File: config.mk
export PLATFORM = asap7
export DESIGN_NAME = sram_array_ctrl_64x25
export DESIGN_NICKNAME = d
export VERILOG_FILES = /design/src/rtl/sram_array_ctrl_64x25.sv
export SDC_FILE = /design/constraint.sdc
export NUM_CORES = 1
export LEC_CHECK = 0
export ABC_AREA = 1
export BUFFER_PORTS_ARGS = -buffer_cell BUFx2_ASAP7_75t_R
export CORE_UTILIZATION = 50
export CORNER = BC
export CTS_BUF_LIST = BUFx16f_ASAP7_75t_R
export DETAILED_ROUTE_END_ITERATION = 6
export GPL_TIMING_DRIVEN = 0
export MAX_ROUTING_LAYER = M5
export PLACE_DENSITY = 0.86
export REMOVE_ABC_BUFFERS = 1
export SLEW_MARGIN = 5
export SYNTH_ARGS = -nofsm -noshare
export SYNTH_HDL_FRONTEND = slang
export SYNTH_SLANG_ARGS = --single-unit
export TNS_END_PERCENT = 100
File: constraint.sdc
# times in ps, capacitances in fF
create_clock -name i_clock -period 540 [get_ports i_clock]
set_input_delay 108 -clock i_clock [delete_from_list [all_inputs] [get_ports i_clock]]
set_output_delay 108 -clock i_clock [all_outputs]
set_load 10 [all_outputs]
File: src/rtl/sram_array_ctrl_64x25.sv
// Purpose : controller for the R0/W0 ports of a 64x25 1R1W SRAM macro; zero-sweeps
//           the array after reset, then serves client reads/writes over valid/ready.
// Latency : write lands in the macro on the accept edge; read data is returned 1 cycle after accept.
// Backpr. : a 1-entry skid holds a stalled response; reads stall while it is full or a response is pending.
//
// Ports:
//   i_clock, i_reset_n         clock, asynchronous active-low reset
//   o_init_done                1 once the zero sweep has finished
//   i_rreq_* / o_rreq_ready    read request (address) channel
//   o_rresp_* / i_rresp_ready  read response channel
//   i_wreq_* / o_wreq_ready    write request (address + data) channel
//   o_sram_* / i_sram_rdata    macro R0/W0 port signals
module sram_array_ctrl_64x25 #(
    parameter int DEPTH  = 64,
    parameter int WIDTH  = 25,
    parameter int ADDR_W = 6
) (
    input  logic              i_clock,
    input  logic              i_reset_n,
    output logic              o_init_done,
    input  logic              i_rreq_valid,
    output logic              o_rreq_ready,
    input  logic [ADDR_W-1:0] i_rreq_addr,
    output logic              o_rresp_valid,
    input  logic              i_rresp_ready,
    output logic [WIDTH-1:0]  o_rresp_data,
    input  logic              i_wreq_valid,
    output logic              o_wreq_ready,
    input  logic [ADDR_W-1:0] i_wreq_addr,
    input  logic [WIDTH-1:0]  i_wreq_data,
    output logic              o_sram_ren,
    output logic [ADDR_W-1:0] o_sram_raddr,
    input  logic [WIDTH-1:0]  i_sram_rdata,
    output logic              o_sram_wen,
    output logic [ADDR_W-1:0] o_sram_waddr,
    output logic [WIDTH-1:0]  o_sram_wdata,
    output logic              o_sram_wmask
);

    localparam logic ST_INIT = 1'b0;
    localparam logic ST_RUN  = 1'b1;

    logic              r_state;
    logic [ADDR_W-1:0] r_cnt;
    logic              r_init_done;
    logic              r_inflight;
    logic              r_skid_valid;
    logic [WIDTH-1:0]  r_skid_data;
    logic [ADDR_W-1:0] r_raddr_hold;
    logic [ADDR_W-1:0] r_waddr_hold;

    logic w_run;
    logic w_init_wr;
    logic w_collide;
    logic w_wr_fire;
    logic w_rd_fire;

    assign w_run = (r_state == ST_RUN);

    // The state register resets to INIT asynchronously, so the sweep strobe is the
    // only combinational output that must be masked by reset to read 0 at once.
    assign w_init_wr = i_reset_n && (r_state == ST_INIT);

    // Same-address write and read in one cycle: let the write go first and hold
    // the read for a cycle so it observes the freshly written data.
    assign w_collide = i_wreq_valid && i_rreq_valid && (i_wreq_addr == i_rreq_addr);

    assign o_wreq_ready = w_run;
    assign w_wr_fire    = i_wreq_valid && w_run;

    // A pending response that the client is not taking this cycle would need the
    // skid next cycle, so no new read may be launched behind it.
    assign o_rreq_ready = w_run && !r_skid_valid && !(r_inflight && !i_rresp_ready) && !w_collide;
    assign w_rd_fire    = i_rreq_valid && o_rreq_ready;

    assign o_sram_wen   = w_init_wr || w_wr_fire;
    assign o_sram_wmask = o_sram_wen;
    assign o_sram_waddr = w_init_wr ? r_cnt : (w_wr_fire ? i_wreq_addr : r_waddr_hold);
    assign o_sram_wdata = w_wr_fire ? i_wreq_data : '0;

    assign o_sram_ren   = w_rd_fire;
    assign o_sram_raddr = w_rd_fire ? i_rreq_addr : r_raddr_hold;

    // The skid and the in-flight slot are never both occupied, so the skid has priority.
    assign o_rresp_valid = r_inflight || r_skid_valid;
    assign o_rresp_data  = r_skid_valid ? r_skid_data : (r_inflight ? i_sram_rdata : '0);
    assign o_init_done   = r_init_done;

    always_ff @(posedge i_clock or negedge i_reset_n) begin
        if (!i_reset_n) begin
            r_state      <= ST_INIT;
            r_cnt        <= '0;
            r_init_done  <= 1'b0;
            r_inflight   <= 1'b0;
            r_skid_valid <= 1'b0;
            r_skid_data  <= '0;
            r_raddr_hold <= '0;
            r_waddr_hold <= '0;
        end else begin
            r_raddr_hold <= o_sram_raddr;
            r_waddr_hold <= o_sram_waddr;
            r_inflight   <= w_rd_fire;

            if (r_state == ST_INIT) begin
                r_cnt <= r_cnt + ADDR_W'(1);
                if (r_cnt == ADDR_W'(DEPTH - 1)) begin
                    r_state     <= ST_RUN;
                    r_init_done <= 1'b1;
                end
            end

            if (r_skid_valid) begin
                if (i_rresp_ready) begin
                    r_skid_valid <= 1'b0;
                end
            end else if (r_inflight && !i_rresp_ready) begin
                // Capture now: the macro output is only valid this one cycle.
                r_skid_valid <= 1'b1;
                r_skid_data  <= i_sram_rdata;
            end
        end
    end

endmodule

### After elaboration in Yosys (flattened, before gate mapping)

Cells that the tools add are included.

* register bits: 47
* latch bits: 0
* memory bits (writable): 0
* bits in read-only memories: 0
* input bits: 67
* word-level logic and storage cells: 41
* memories kept: 0

* $add $sub $neg: 1
* $mul: 0
* div/mod/pow operators: 0
* order comparisons: 0
* equal/unequal tests: 2
* shift-type cells: 0
* mux-type cells: 11
* bitwise logic cells: 2
* reduce and logical (&&, ||, !) cells: 17

Operator list (count)
* 25-bit two-way mux: 3
* 6-bit two-way mux: 3
* 1-bit logical AND: 9
* 6-bit by 1-bit adder with 6-bit output, second input constant: 1
* 6-bit == test: 1
* 6-bit == test, second input constant: 1
* 1-bit two-way mux: 5
* 1-bit logical NOT: 4
* 2-bit AND reduction: 2
* 1-bit logical OR: 2
* 1-bit inverter: 2

### Logic depth before layout (Yosys ltp)

Gate-level depths: netlist (run 1).

* depth in word-level cells: 7
* gate-level depth with buffers: 8
* mapped depth without buffers: 7

### Worst setup path before layout (run 1)

Ideal clock, no wire load.

* path type: input -> output
* from: in i_wreq_valid
* to: out o_sram_wmask
* data arrival time: 233.4 ps
* slack: 198.6 ps
* stages: 5
* path through: BUFx4f AND2x2 NOR2x1 INVx1 BUFx2

* cells in the longest elaborated chain, start to end: 2

Ends and longest elaborated chain
* from (decl): line 27 `input logic i_wreq_valid,`
* 1-bit logical AND: line 69 `assign w_wr_fire = i_wreq_valid && w_run;`
* 1-bit logical OR: line 76 `assign o_sram_wen = w_init_wr || w_wr_fire;`
* to (decl): line 37 `output logic o_sram_wmask`

No other way between the ends.

### Worst setup path after layout (run 1)

* from: in i_reset_n
* to: out o_sram_waddr[3]

* cells in the longest elaborated chain, start to end: 2

Ends and longest elaborated chain
* from (decl): line 19 `input logic i_reset_n,`
* 1-bit logical AND: line 62 `assign w_init_wr = i_reset_n && (r_state == ST_INIT);`
* 6-bit two-way mux: line 78 `assign o_sram_waddr = w_init_wr ? r_cnt : (w_wr_fire ? i_wreq_addr : r_waddr_hold);`
* to (decl): line 35 `output logic [ADDR_W-1:0] o_sram_waddr,`

No other way between the ends.

==> impl_summary.txt, run 1 <==
----------------------------------------------------
[Run status]
  Status ... complete, no violations

[Floorplan]
  Effective utilization at floorplan ... 51.1%
  Row count ... 34
  Io pins ... 136
  Chip width ... 11.3 microns
  Die Footprint ... 128 sq um
  Core Region ... 84.8 sq um
  Die height ... 11.3 microns

[Clock tree]
  Clock Path Buffers ... 2
  Number of hold-repair buffers added at the cts stage ... 0
  Buffers inserted during post-CTS setup optimization ... 0
  Worst skew pair latency ... 32 ps
  CTS H-tree lvls ... 2
  Clock tree from TritonCTS ... built
  Post-cts sizing count ... 0
  Clock edge transition at the registers on the reported setup and hold paths ... 9 ps
  Total number of clock tree sinks ... 47
  Clock buffer count from CTS ... 5
  CTS Root Buffer Type ... BUFx16f

[Layout]
  Layout Nets ... 584
  Sequential Area ... 17.8 sq um
  Fraction of the core area covered by cells at the end of the flow ... 67.9%
  Area used by multi-input combinational logic ... 20.2 sq um
  Syn-to-layout area delta ... 33.0%
  Share of post-route cells with drive strength above 1 ... 33.6%
  Layout fillers ... 469
  Number of diodes ... 0

[Worst setup path]
  Count of buffer and inverter cells on the critical path ... 2
  Critical path endpoint category ... output pin
  Type of the worst setup path ... in -> out
  Crit-path cells ... BUFx2 > AND2x2 > NOR2x1 > AO221x1 > BUFx2
  Crit Path Max Fanout ... 53
  Delay of the slowest critical-path stage ... 62 ps
  Slowest cell on the critical path ... BUFx2
  Crit path max-delay family ... buffers and inverters
  Startpoint type of the worst setup path ... primary input
  Worst path most repeated cell ... BUFx2
  Data arrival time of the critical path ... 310 ps
  Data required time of the worst path ... 432 ps

[Yosys]
  Sequential element share of the synthesized area ... 41.2%
  Synth unique cells ... 26
  Share of flip-flops with an asynchronous set or reset after synthesis ... 100%
  Gate Count Post-Synth ... 348
  Number of synthesized register bits ... 47
  Cell with the most instances after synthesis ... INVx1
  Top cells by instance count after synthesis ... 73 x INVx1, 55 x AND3x1, 54 x AO21x1
  Yosys top cell by area ... DFFASRHQNx1
  Most used DFF post-synth ... DFFASRHQNx1
  Number of warnings reported in the yosys synthesis log ... 1
  Average size of a mapped cell ... 0.124 sq um
  Mapped cell area ... 43.3 sq um
  Area share of the leading cell type in the synthesized netlist ... 41.2%
  Leading cell types by total area after synthesis ... DFFASRHQNx1 41%, AND3x1 11%, AO21x1 11%, NOR2x1 7.5%, INVx1 7.4%

[GRT]
  Congestion Overflow GR ... 0
  Via count of the first global-routing pass ... 3488
  Global-route usage over all layers ... 11.9%
  Largest net degree at the start of global routing ... 54
  Wire length of the first global-routing pass ... 1520 microns

[Timing]
  Final setup vio count ... 0
  Worst clock skew ... 2.38 ps
  Slew at the pin closest to its max-slew limit ... 182 ps
  Final count of hold timing violations ... 0
  Timing-limited maximum frequency ... 2.39 GHz
  Sum Neg Setup Slack ... 0 ps
  Minimum clock period after layout ... 418 ps
  Unrepaired setup endpoints after global routing ... no
  Max Slew Vio Count ... 0
  Normalized max-slew margin ... 43.2%
  Share of the cycle needed by the critical path after routing ... 77.4%

[Power]
  Internal power ... 190 uW
  Part of the total power dissipated in the clock network ... 51.0%
  Switching part of the total power ... 30.0%
  Reported net switching power ... 81.4 uW
  Leak ... 0.0325 uW
  Relative contribution of sequential cells to total power ... 31.5%
  Max rail drop VDD ... 2.25 mV
  Power per cell area ... 4710 nW/um^2
  Logic pwr share ... 17.5%

[Placed design]
  Final weighted congestion in routability-driven placement ... 0.644
  Half-perimeter wire length after placement ... 740 microns
  Count of input and output buffers ... 135

[Routing]
  Routed length per placed instance ... 1.59 microns
  Total length of routed M4 wires ... 151 microns
  Remaining DRCs ... 0
  M3 WL ... 409 microns
  Post-detailed-routing wire length ... 933 microns
  Wire length the detailed router placed on M2 ... 337 microns
  Total via count in the routed design ... 3482
  DR iter-0 viols ... 77
  DRT Pass-1 Iters ... 5
  Post-route antenna net violation count ... 0
  Via density per instance ... 5.94

[Worst hold path]
  Path type of the worst min-delay path ... reg -> reg

[Job]
  Max-cap violation count ... 0

----------------------------------------------------
-- area by class of cell --
class	instances	share of cell area, %
clock buffer	5	2.79
clock inverter	3	0.355
sequential	47	31.0
timing repair buffer	137	17.9
multi-input combinational	202	35.0
tie	47	3.57
inverter	77	6.00
tap	68	3.44
-- routing by layer --
| layer | up-vias | track usage [%] | part of all wire (%) |
|---|---|---|---|
| M1 | 1378 | - | - |
| M2 | 1785 | 20.4 | 36 |
| M3 | 273 | 17.1 | 44 |
| M4 | 46 | 5.46 | 16 |
| M5 | 0 | 2.30 | 3.8 |
| M6 | 0 | - | 0 |
| M7 | - | - | 0 |
-- through the flow --
| stage | instance area [sq um] | hold WS, ps | worst slack, ps | total power, uW | cells |
|---|---|---|---|---|---|
| floorplan | 43.5 | 46.2 | 172 | 113 | 373 |
| global placement | 55.3 | 44.3 | 134 | 134 | 576 |
| detailed placement | 55.8 | 44.7 | 136 | 134 | 578 |
| CTS | 57.6 | 45.0 | 121 | 272 | 586 |
| global route | 57.6 | 46.8 | 111 | 278 | 586 |
| finish | 57.6 | 44.6 | 122 | 271 | 586 |
-- worst min-delay path, cell delays in order (launching register included) --
cell and delay [ps]:
DFFASRHQNx1 37, INVx1 7, OAI21x1 6, NAND2x2 6
-- flip-flops by register name (all words and copies together) (netlist names) --
signal / count
o_init_done: 1
o_wreq_ready: 1
r_cnt: 6
r_inflight: 1
r_raddr_hold: 6
r_skid_data: 25
r_skid_valid: 1
r_waddr_hold: 6
-- logic make-up (layout without fill, tap and decap cells) --
group           count (synthesis)  in the layout  share of synthesized area [%]
compound gates                 68             68                           15.0
simple gates                  120            120                           26.4
buf+inv                        98            222                           12.2
other cells                     1             47                          0.101
flops                          47             47                           41.2
xor+xnor                       14             14                           5.19
-- layout by cell type, fill, tap and decap left out --
master and n:
NAND2x2 6, DFFASRHQNx1 47, INVx5 1, AND2x4 1, OAI21x1 7, AND4x1 1, NOR3x1 1, AO221x1 5
BUFx2 135, TIEHIx1 47, NOR2x1 37, AOI21x1 1, INVx4 1, AO21x1 54, NAND3x1 6, AND2x2 4
NAND2x1 8, BUFx12 1, INVx2 4, OR3x1 1, XOR2x2 10, XNOR2x2 4, INVx1 74, AND3x1 55
OA21x2 1, BUFx16f 5, BUFx10 1
-- power groups by stage --
stage          Combinational, uW  Clock [uW]  Sequential (uW)
6_report                    47.5         138             85.3
5_1_grt                     49.5         143             85.3
4_1_cts                     47.4         139             85.4
3_5_place_dp                47.3           0             86.9
3_3_place_gp                46.7           0             86.8
2_1_floorplan               26.3           0             86.7
-- final timing paths --
check / to / start / slack (ps) / cells after the start
min in group asynchronous: r_skid_data[9] / i_reset_n / 102 / 1
worst min-delay path: r_raddr_hold[1] / r_raddr_hold[1] / 45 / 3
max in group asynchronous: r_waddr_hold[0] / i_reset_n / 393 / 1
worst max-delay path: o_sram_waddr[3] / i_reset_n / 122 / 5
worst max register to register: r_skid_data[3] / r_skid_valid / 257 / 3
worst min register to register: r_raddr_hold[1] / r_raddr_hold[1] / 45 / 3
Note: power is estimated with default switching activity, not from simulation.
==> run 2, diff against run 1 <==
Settings changed: ABC_AREA 1 to 0, CORE_UTILIZATION 50 to 49, PLACE_DENSITY 0.86 to 0.85.
Clock period 540 ps to 405 ps, I/O delays scaled along.
==> run 2 against run 1 <==
Compared with the run above:
- total power up 39%
- cell count down 11%
- worst setup slack worse by 110 ps
- clock-buffer cell count unchanged
- critical path depth up 1
- sequential share of layout area up 1.1 points
- utilization up 1.2 points
==> impl_summary.txt, run 2 <==
----------------------------------------------------
[Clock tree]
  CTS Root Buffer Type ... BUFx16f
  Clock Path Buffers ... 2
  Clock edge transition at the registers on the reported setup and hold paths ... 9 ps
  Worst skew pair latency ... 32 ps
  CTS H-tree lvls ... 2
  Clock buffer count from CTS ... 5
  Total number of clock tree sinks ... 47
  Clock tree from TritonCTS ... built

[Placed design]
  Minimum setup slack after placement ... 18.0 ps
  Half-perimeter wire length after placement ... 719 microns
  Count of input and output buffers ... 135
  Final weighted congestion in routability-driven placement ... 0.631

[Yosys]
  Number of warnings reported in the yosys synthesis log ... 1
  Area share of the leading cell type in the synthesized netlist ... 44.2%
  Mapped cell area ... 40.3 sq um
  Gate Count Post-Synth ... 283
  Sequential element share of the synthesized area ... 44.2%
  Most used DFF post-synth ... DFFASRHQNx1
  Cell with the most instances after synthesis ... DFFASRHQNx1
  Top cells by instance count after synthesis ... 47 x DFFASRHQNx1, 30 x AO21x1, 28 x NAND2x1
  Synth unique cells ... 24
  Share of flip-flops with an asynchronous set or reset after synthesis ... 100%
  Number of synthesized register bits ... 47
  Average size of a mapped cell ... 0.142 sq um
  Leading cell types by total area after synthesis ... DFFASRHQNx1 44%, OAI22x1 8.7%, AO21x1 6.5%, NAND2x1 6.1%, AND3x1 5.6%
  Yosys top cell by area ... DFFASRHQNx1

[Worst setup path]
  Crit-path cells ... INVx2 > OA211x2 > AND2x2 > OA211x2 > OR3x1 > BUFx2
  Beginning of the critical path ... o_wreq_ready
  Slowest cell on the critical path ... DFFASRHQNx1
  Data arrival time of the critical path ... 311 ps
  Type of the worst setup path ... reg -> out
  Reg-to-Reg Start ... r_inflight
  Critical path endpoint category ... output pin
  Worst r2r path cells ... 6
  Delay of the slowest critical-path stage ... 69 ps
  Endpoint of the most critical register-to-register path ... r_skid_data[8]
  Crit Path Max Fanout ... 31
  Worst path most repeated cell ... OA211x2
  Startpoint type of the worst setup path ... register
  Data required time of the worst path ... 324 ps
  Worst R2R Setup Slack ... 128 ps

[Timing]
  Unrepaired setup endpoints after global routing ... no
  Final count of hold timing violations ... 0
  Max Slew Vio Count ... 0
  Final setup vio count ... 0
  Slew at the pin closest to its max-slew limit ... 193 ps
  Worst clock skew ... 1.76 ps
  Least setup slack across all paths after layout ... 12.8 ps
  Share of the cycle needed by the critical path after routing ... 96.8%
  Normalized max-slew margin ... 39.6%
  Timing-limited maximum frequency ... 2.55 GHz
  Minimum clock period after layout ... 392 ps
  Sum Neg Setup Slack ... 0 ps

[Power]
  Max rail drop VDD ... 3.28 mV
  Logic pwr share ... 13.1%
  Power per cell area ... 6760 nW/um^2
  Design Power ... 376 uW
  Leak ... 0.0337 uW
  Reported net switching power ... 99.9 uW
  Internal power ... 276 uW
  Part of the total power dissipated in the clock network ... 49.2%
  Switching part of the total power ... 26.6%
  Relative contribution of sequential cells to total power ... 37.7%

[Routing]
  Via density per instance ... 6.39
  DR iter-0 viols ... 121
  Post-detailed-routing wire length ... 906 microns
  Remaining DRCs ... 0
  DRT Pass-1 Iters ... 4
  Routed length per placed instance ... 1.74 microns
  Total via count in the routed design ... 3333
  Post-route antenna net violation count ... 0

[Layout]
  Syn-to-layout area delta ... 37.9%
  Number of diodes ... 0
  Commonest non-fill, non-tap cells in the layout ... 135 x BUFx2, 47 x DFFASRHQNx1, 47 x TIEHIx1
  Layout Nets ... 522
  Layout fillers ... 433
  Register with the most flip-flops ... r_skid_data
  Leading cell type in the layout, fill and taps excluded ... BUFx2
  Share of post-route cells with drive strength above 1 ... 38.8%
  Flip-flop count of the largest register, all copies and words added ... 25

[GRT]
  Via count of the first global-routing pass ... 3222
  Largest net degree at the start of global routing ... 56
  Global-route usage over all layers ... 11.8%
  Wire length of the first global-routing pass ... 1460 microns
  Congestion Overflow GR ... 0

[Run status]
  Status ... complete, no violations

[Floorplan]
  Chip width ... 11.1 microns
  Io pins ... 136
  Row count ... 33
  Effective utilization at floorplan ... 50.1%
  Die height ... 11.1 microns
  Core Region ... 80.4 sq um
  Die Footprint ... 122 sq um

[Worst hold path]
  Hold path cells ... 1
  Critical hold path startpoint ... r_raddr_hold[5]
  Terminating pin of the worst hold path ... r_raddr_hold[5]
  Path type of the worst min-delay path ... reg -> reg

[Job]
  Max-cap violation count ... 0

----------------------------------------------------
==> run 2: cell types whose count changed after synthesis, sizes merged, moves of 11 or more <==
| cell | change |
|---|---|
| NOR2 | -11 |
| AND3 | -29 |
| OAI22 | +24 |
| INV | -51 |
| NAND2 | +15 |
| AO21 | -24 |
==> run 2: power by group through the flow <==
stage               sequential (uW)  clock (uW)  combinational (uW)
finish                          142         185                49.0
global route                    142         191                51.3
CTS                             142         186                49.0
detailed placement              144           0                48.9
global placement                144           0                48.2
floorplan                       144           0                22.9
==> run 2: logic make-up after synthesis <==
family          count (synthesis)  share of synthesized area, %
flops                          47                          44.2
compound gates                 84                          24.1
xor+xnor                        9                          3.58
simple gates                   93                          20.6
buf+inv                        49                          7.35
other cells                     1                         0.109
==> run 2: layout make-up <==
| type | instances | area (sq um) | share of cell area (%) |
|---|---|---|---|
| multi-input combinational | 186 | 19.5 | 35.0 |
| tie | 47 | 2.06 | 3.70 |
| timing repair buffer | 142 | 11.3 | 20.4 |
| sequential | 47 | 17.8 | 32.1 |
| inverter | 26 | 1.15 | 2.07 |
| clock inverter | 3 | 0.204 | 0.367 |
| clock buffer | 5 | 1.60 | 2.89 |
| tap | 66 | 1.92 | 3.46 |
==> run 2: per-layer routing <==
layer | global-route usage [%] | routed length [microns] | up-vias
M2 | 20.5 | 316 | 1780
M3 | 16.4 | 407 | 247
M7 | - | 0 | -
M4 | 5.12 | 140 | 48
M5 | 2.87 | 41 | 0
M1 | - | - | 1258
M6 | - | 0 | 0
==> run 2: worst max path at each step <==
stage | to | slack [ps] | cells after the start
after floorplan | o_sram_raddr[0] | -50 | 4
after global placement | o_sram_raddr[0] | -78 | 5
after detailed placement | o_sram_raddr[0] | 18 | 6
after CTS | o_sram_raddr[0] | 7 | 5
after global routing | o_sram_raddr[0] | 5 | 6
final | o_sram_raddr[0] | 13 | 6
==> run 2: through the flow <==
stage / hold slack [ps] / instances / instance area (sq um) / utilization, %
6_report: 37.8 / 522 / 55.5 / 69.1
2_1_floorplan: 35.9 / 306 / 40.5 / -
4_1_cts: 37.7 / 521 / 55.4 / 69.0
5_1_grt: 38.7 / 522 / 55.5 / 69.1
3_5_place_dp: 37.4 / 513 / 53.6 / 66.7
3_3_place_gp: 37.2 / 507 / 52.2 / 65.0
==> run 2: worst max-delay path, delay by kind of cell, from the launching register on <==
| kind | cells | cell delay (ps) |
|---|---|---|
| AND/OR/NAND/NOR | 2 | 45 |
| buffers and inverters | 2 | 76 |
| flip-flops | 1 | 69 |
| AO/OA/AOI/OAI | 2 | 79 |
==> run 2: timing repair <==
| action | CTS | global route |
|---|---|---|
| hold buffers | 0 | 0 |
| setup endpoints to repair | 6 | 1 |
| gates cloned | 0 | 0 |
| gates resized for setup | 1 | 0 |
| setup buffers | 0 | 1 |
==> run 3, diff against run 2 <==
Settings changed: CORE_UTILIZATION 49 to 45, PLACE_DENSITY 0.85 to 0.83.
Clock period 405 ps to 350 ps, I/O delays scaled along.
==> run 3 against run 2 <==
Compared with the run above:
- flip-flop and latch count did not move
- sequential share of layout area shrank 0.10 points
- sequential power rose by 15%
- critical path type unchanged
==> impl_summary.txt, run 3 (same netlist as run 2, synthesis figures left out) <==
----------------------------------------------------
[Run status]
  Status ... complete, no violations

[Worst hold path]
  Hold path cells ... 1
  Critical hold path startpoint ... o_init_done
  Terminating pin of the worst hold path ... o_init_done
  Path type of the worst min-delay path ... reg -> reg

[Power]
  Power per cell area ... 7810 nW/um^2
  Max rail drop VDD ... 3.66 mV
  Leak ... 0.0339 uW

[Timing]
  Final setup vio count ... 0
  Share of the cycle needed by the critical path after routing ... 97.0%
  Final count of hold timing violations ... 0
  Max Slew Vio Count ... 0
  Minimum clock period after layout ... 339 ps
  Worst clock skew ... 2.13 ps
  Min Hold Slack ... 37.3 ps
  Unrepaired setup endpoints after global routing ... no
  Normalized max-slew margin ... 41.3%
  Slew at the pin closest to its max-slew limit ... 188 ps
  Timing-limited maximum frequency ... 2.95 GHz
  Least setup slack across all paths after layout ... 10.6 ps

[Placed design]
  Post-placement cell area ... 53.6 sq um
  Half-perimeter wire length after placement ... 708 microns
  Count of input and output buffers ... 135
  Minimum setup slack after placement ... -27.2 ps
  Placed cell count ... 514
  Final weighted congestion in routability-driven placement ... 0.595

[GRT]
  Largest net degree at the start of global routing ... 56
  Congestion Overflow GR ... 0
  Global-route usage over all layers ... 11.0%
  Wire length of the first global-routing pass ... 1500 microns
  Via count of the first global-routing pass ... 3239

[Clock tree]
  Number of hold-repair buffers added at the cts stage ... 0
  CTS Root Buffer Type ... BUFx16f
  Clock edge transition at the registers on the reported setup and hold paths ... 10 ps
  Total number of clock tree sinks ... 47
  CTS H-tree lvls ... 2
  Clock buffer count from CTS ... 5
  Clock tree from TritonCTS ... built
  Worst skew pair latency ... 33 ps
  Clock Path Buffers ... 2

[Layout]
  Register with the most flip-flops ... r_skid_data
  Final design instance area without fill ... 55.7 sq um
  Commonest non-fill, non-tap cells in the layout ... 135 x BUFx2, 47 x DFFASRHQNx1, 47 x TIEHIx1
  Number of diodes ... 0
  Flip-flop count of the largest register, all copies and words added ... 25
  Share of post-route cells with drive strength above 1 ... 38.8%
  Leading cell type in the layout, fill and taps excluded ... BUFx2
  Syn-to-layout area delta ... 38.3%
  Layout Nets ... 523
  Number of cells in the finished layout apart from fillers ... 524

[Worst setup path]
  Crit Path Max Fanout ... 15
  Reg-to-Reg Start ... r_inflight
  Data required time of the worst path ... 280 ps
  Critical path endpoint category ... output pin
  Endpoint of the most critical register-to-register path ... r_skid_data[9]
  Startpoint type of the worst setup path ... register
  Worst R2R Setup Slack ... 75 ps
  Worst r2r path cells ... 7
  Data arrival time of the critical path ... 269 ps
  Type of the worst setup path ... reg -> out

[Routing]
  Post-route antenna net violation count ... 0
  Total via count in the routed design ... 3321
  Routed length per placed instance ... 1.77 microns
  Remaining DRCs ... 0
  Via density per instance ... 6.34
  DR iter-0 viols ... 89
  Post-detailed-routing wire length ... 927 microns
  DRT Pass-1 Iters ... 2

[Floorplan]
  Chip width ... 11.5 microns
  Core Region ... 86.3 sq um
  Die height ... 11.5 microns
  Effective utilization at floorplan ... 46.7%
  Io pins ... 136
  Row count ... 34
  Die Footprint ... 131 sq um

[Job]
  Max-cap violation count ... 0

----------------------------------------------------
-- run 3: per-stage QoR --
step                power, uW  util, %  TNS [ps]
global placement          223     60.6     -4534
finish                    435     64.6         0
detailed placement        223     62.2      -142
floorplan                 193        -     -2593
CTS                       437     64.6         0
global route              446     64.6         0
-- run 3: how the worst max path moves through the flow --
| stage | startpoint | end | slack, ps | depth (start not counted) |
|---|---|---|---|---|
| after floorplan | r_skid_valid | o_sram_raddr[0] | -94 | 4 |
| after global placement | r_skid_valid | o_sram_raddr[0] | -125 | 5 |
| after detailed placement | o_wreq_ready | o_sram_raddr[0] | -27 | 6 |
| after CTS | r_inflight | o_sram_raddr[0] | 8 | 5 |
| after global routing | r_inflight | o_sram_raddr[0] | 2 | 5 |
| final | r_inflight | o_sram_raddr[0] | 11 | 5 |
-- run 3: area by class of cell --
cell class | count | area (sq um)
Clock buffer | 5 | 1.60
Inverter | 26 | 1.17
Multi-Input combinational cell | 186 | 19.5
Tap cell | 68 | 1.98
Sequential cell | 47 | 17.8
Fill cell | 445 | 30.5
Tie cell | 47 | 2.06
Clock inverter | 2 | 0.160
Timing Repair Buffer | 143 | 11.5
-- run 3: worst max-delay path, cell delays in order (launching register included) --
cell         delay [ps]
DFFASRHQNx1          89
OA211x2              46
AND2x2               22
OA211x2              29
OR3x1                21
BUFx2                26
-- run 3: power breakdown --
group          switching (uW)  internal, uW
registers               0.489           163
clock network            81.3           133
logic                    34.8          22.0
total                     117           319
-- run 3: per-layer routing --
layer  vias to the layer above  GRT usage [%]  wire length, microns  part of all wire (%)
M7                           -              -                     0                     0
M6                           0              -                     0                     0
M5                           0           2.21                    34                   3.7
M4                          53           3.73                    97                    10
M3                         222           15.7                   422                    46
M2                        1787           20.0                   371                    40
M1                        1259              -                     -                     -
-- run 3: what timing repair did --
item	in CTS	in global routing
gates resized for setup	2	0
setup buffers	3	0
endpoints found under the setup margin	16	0
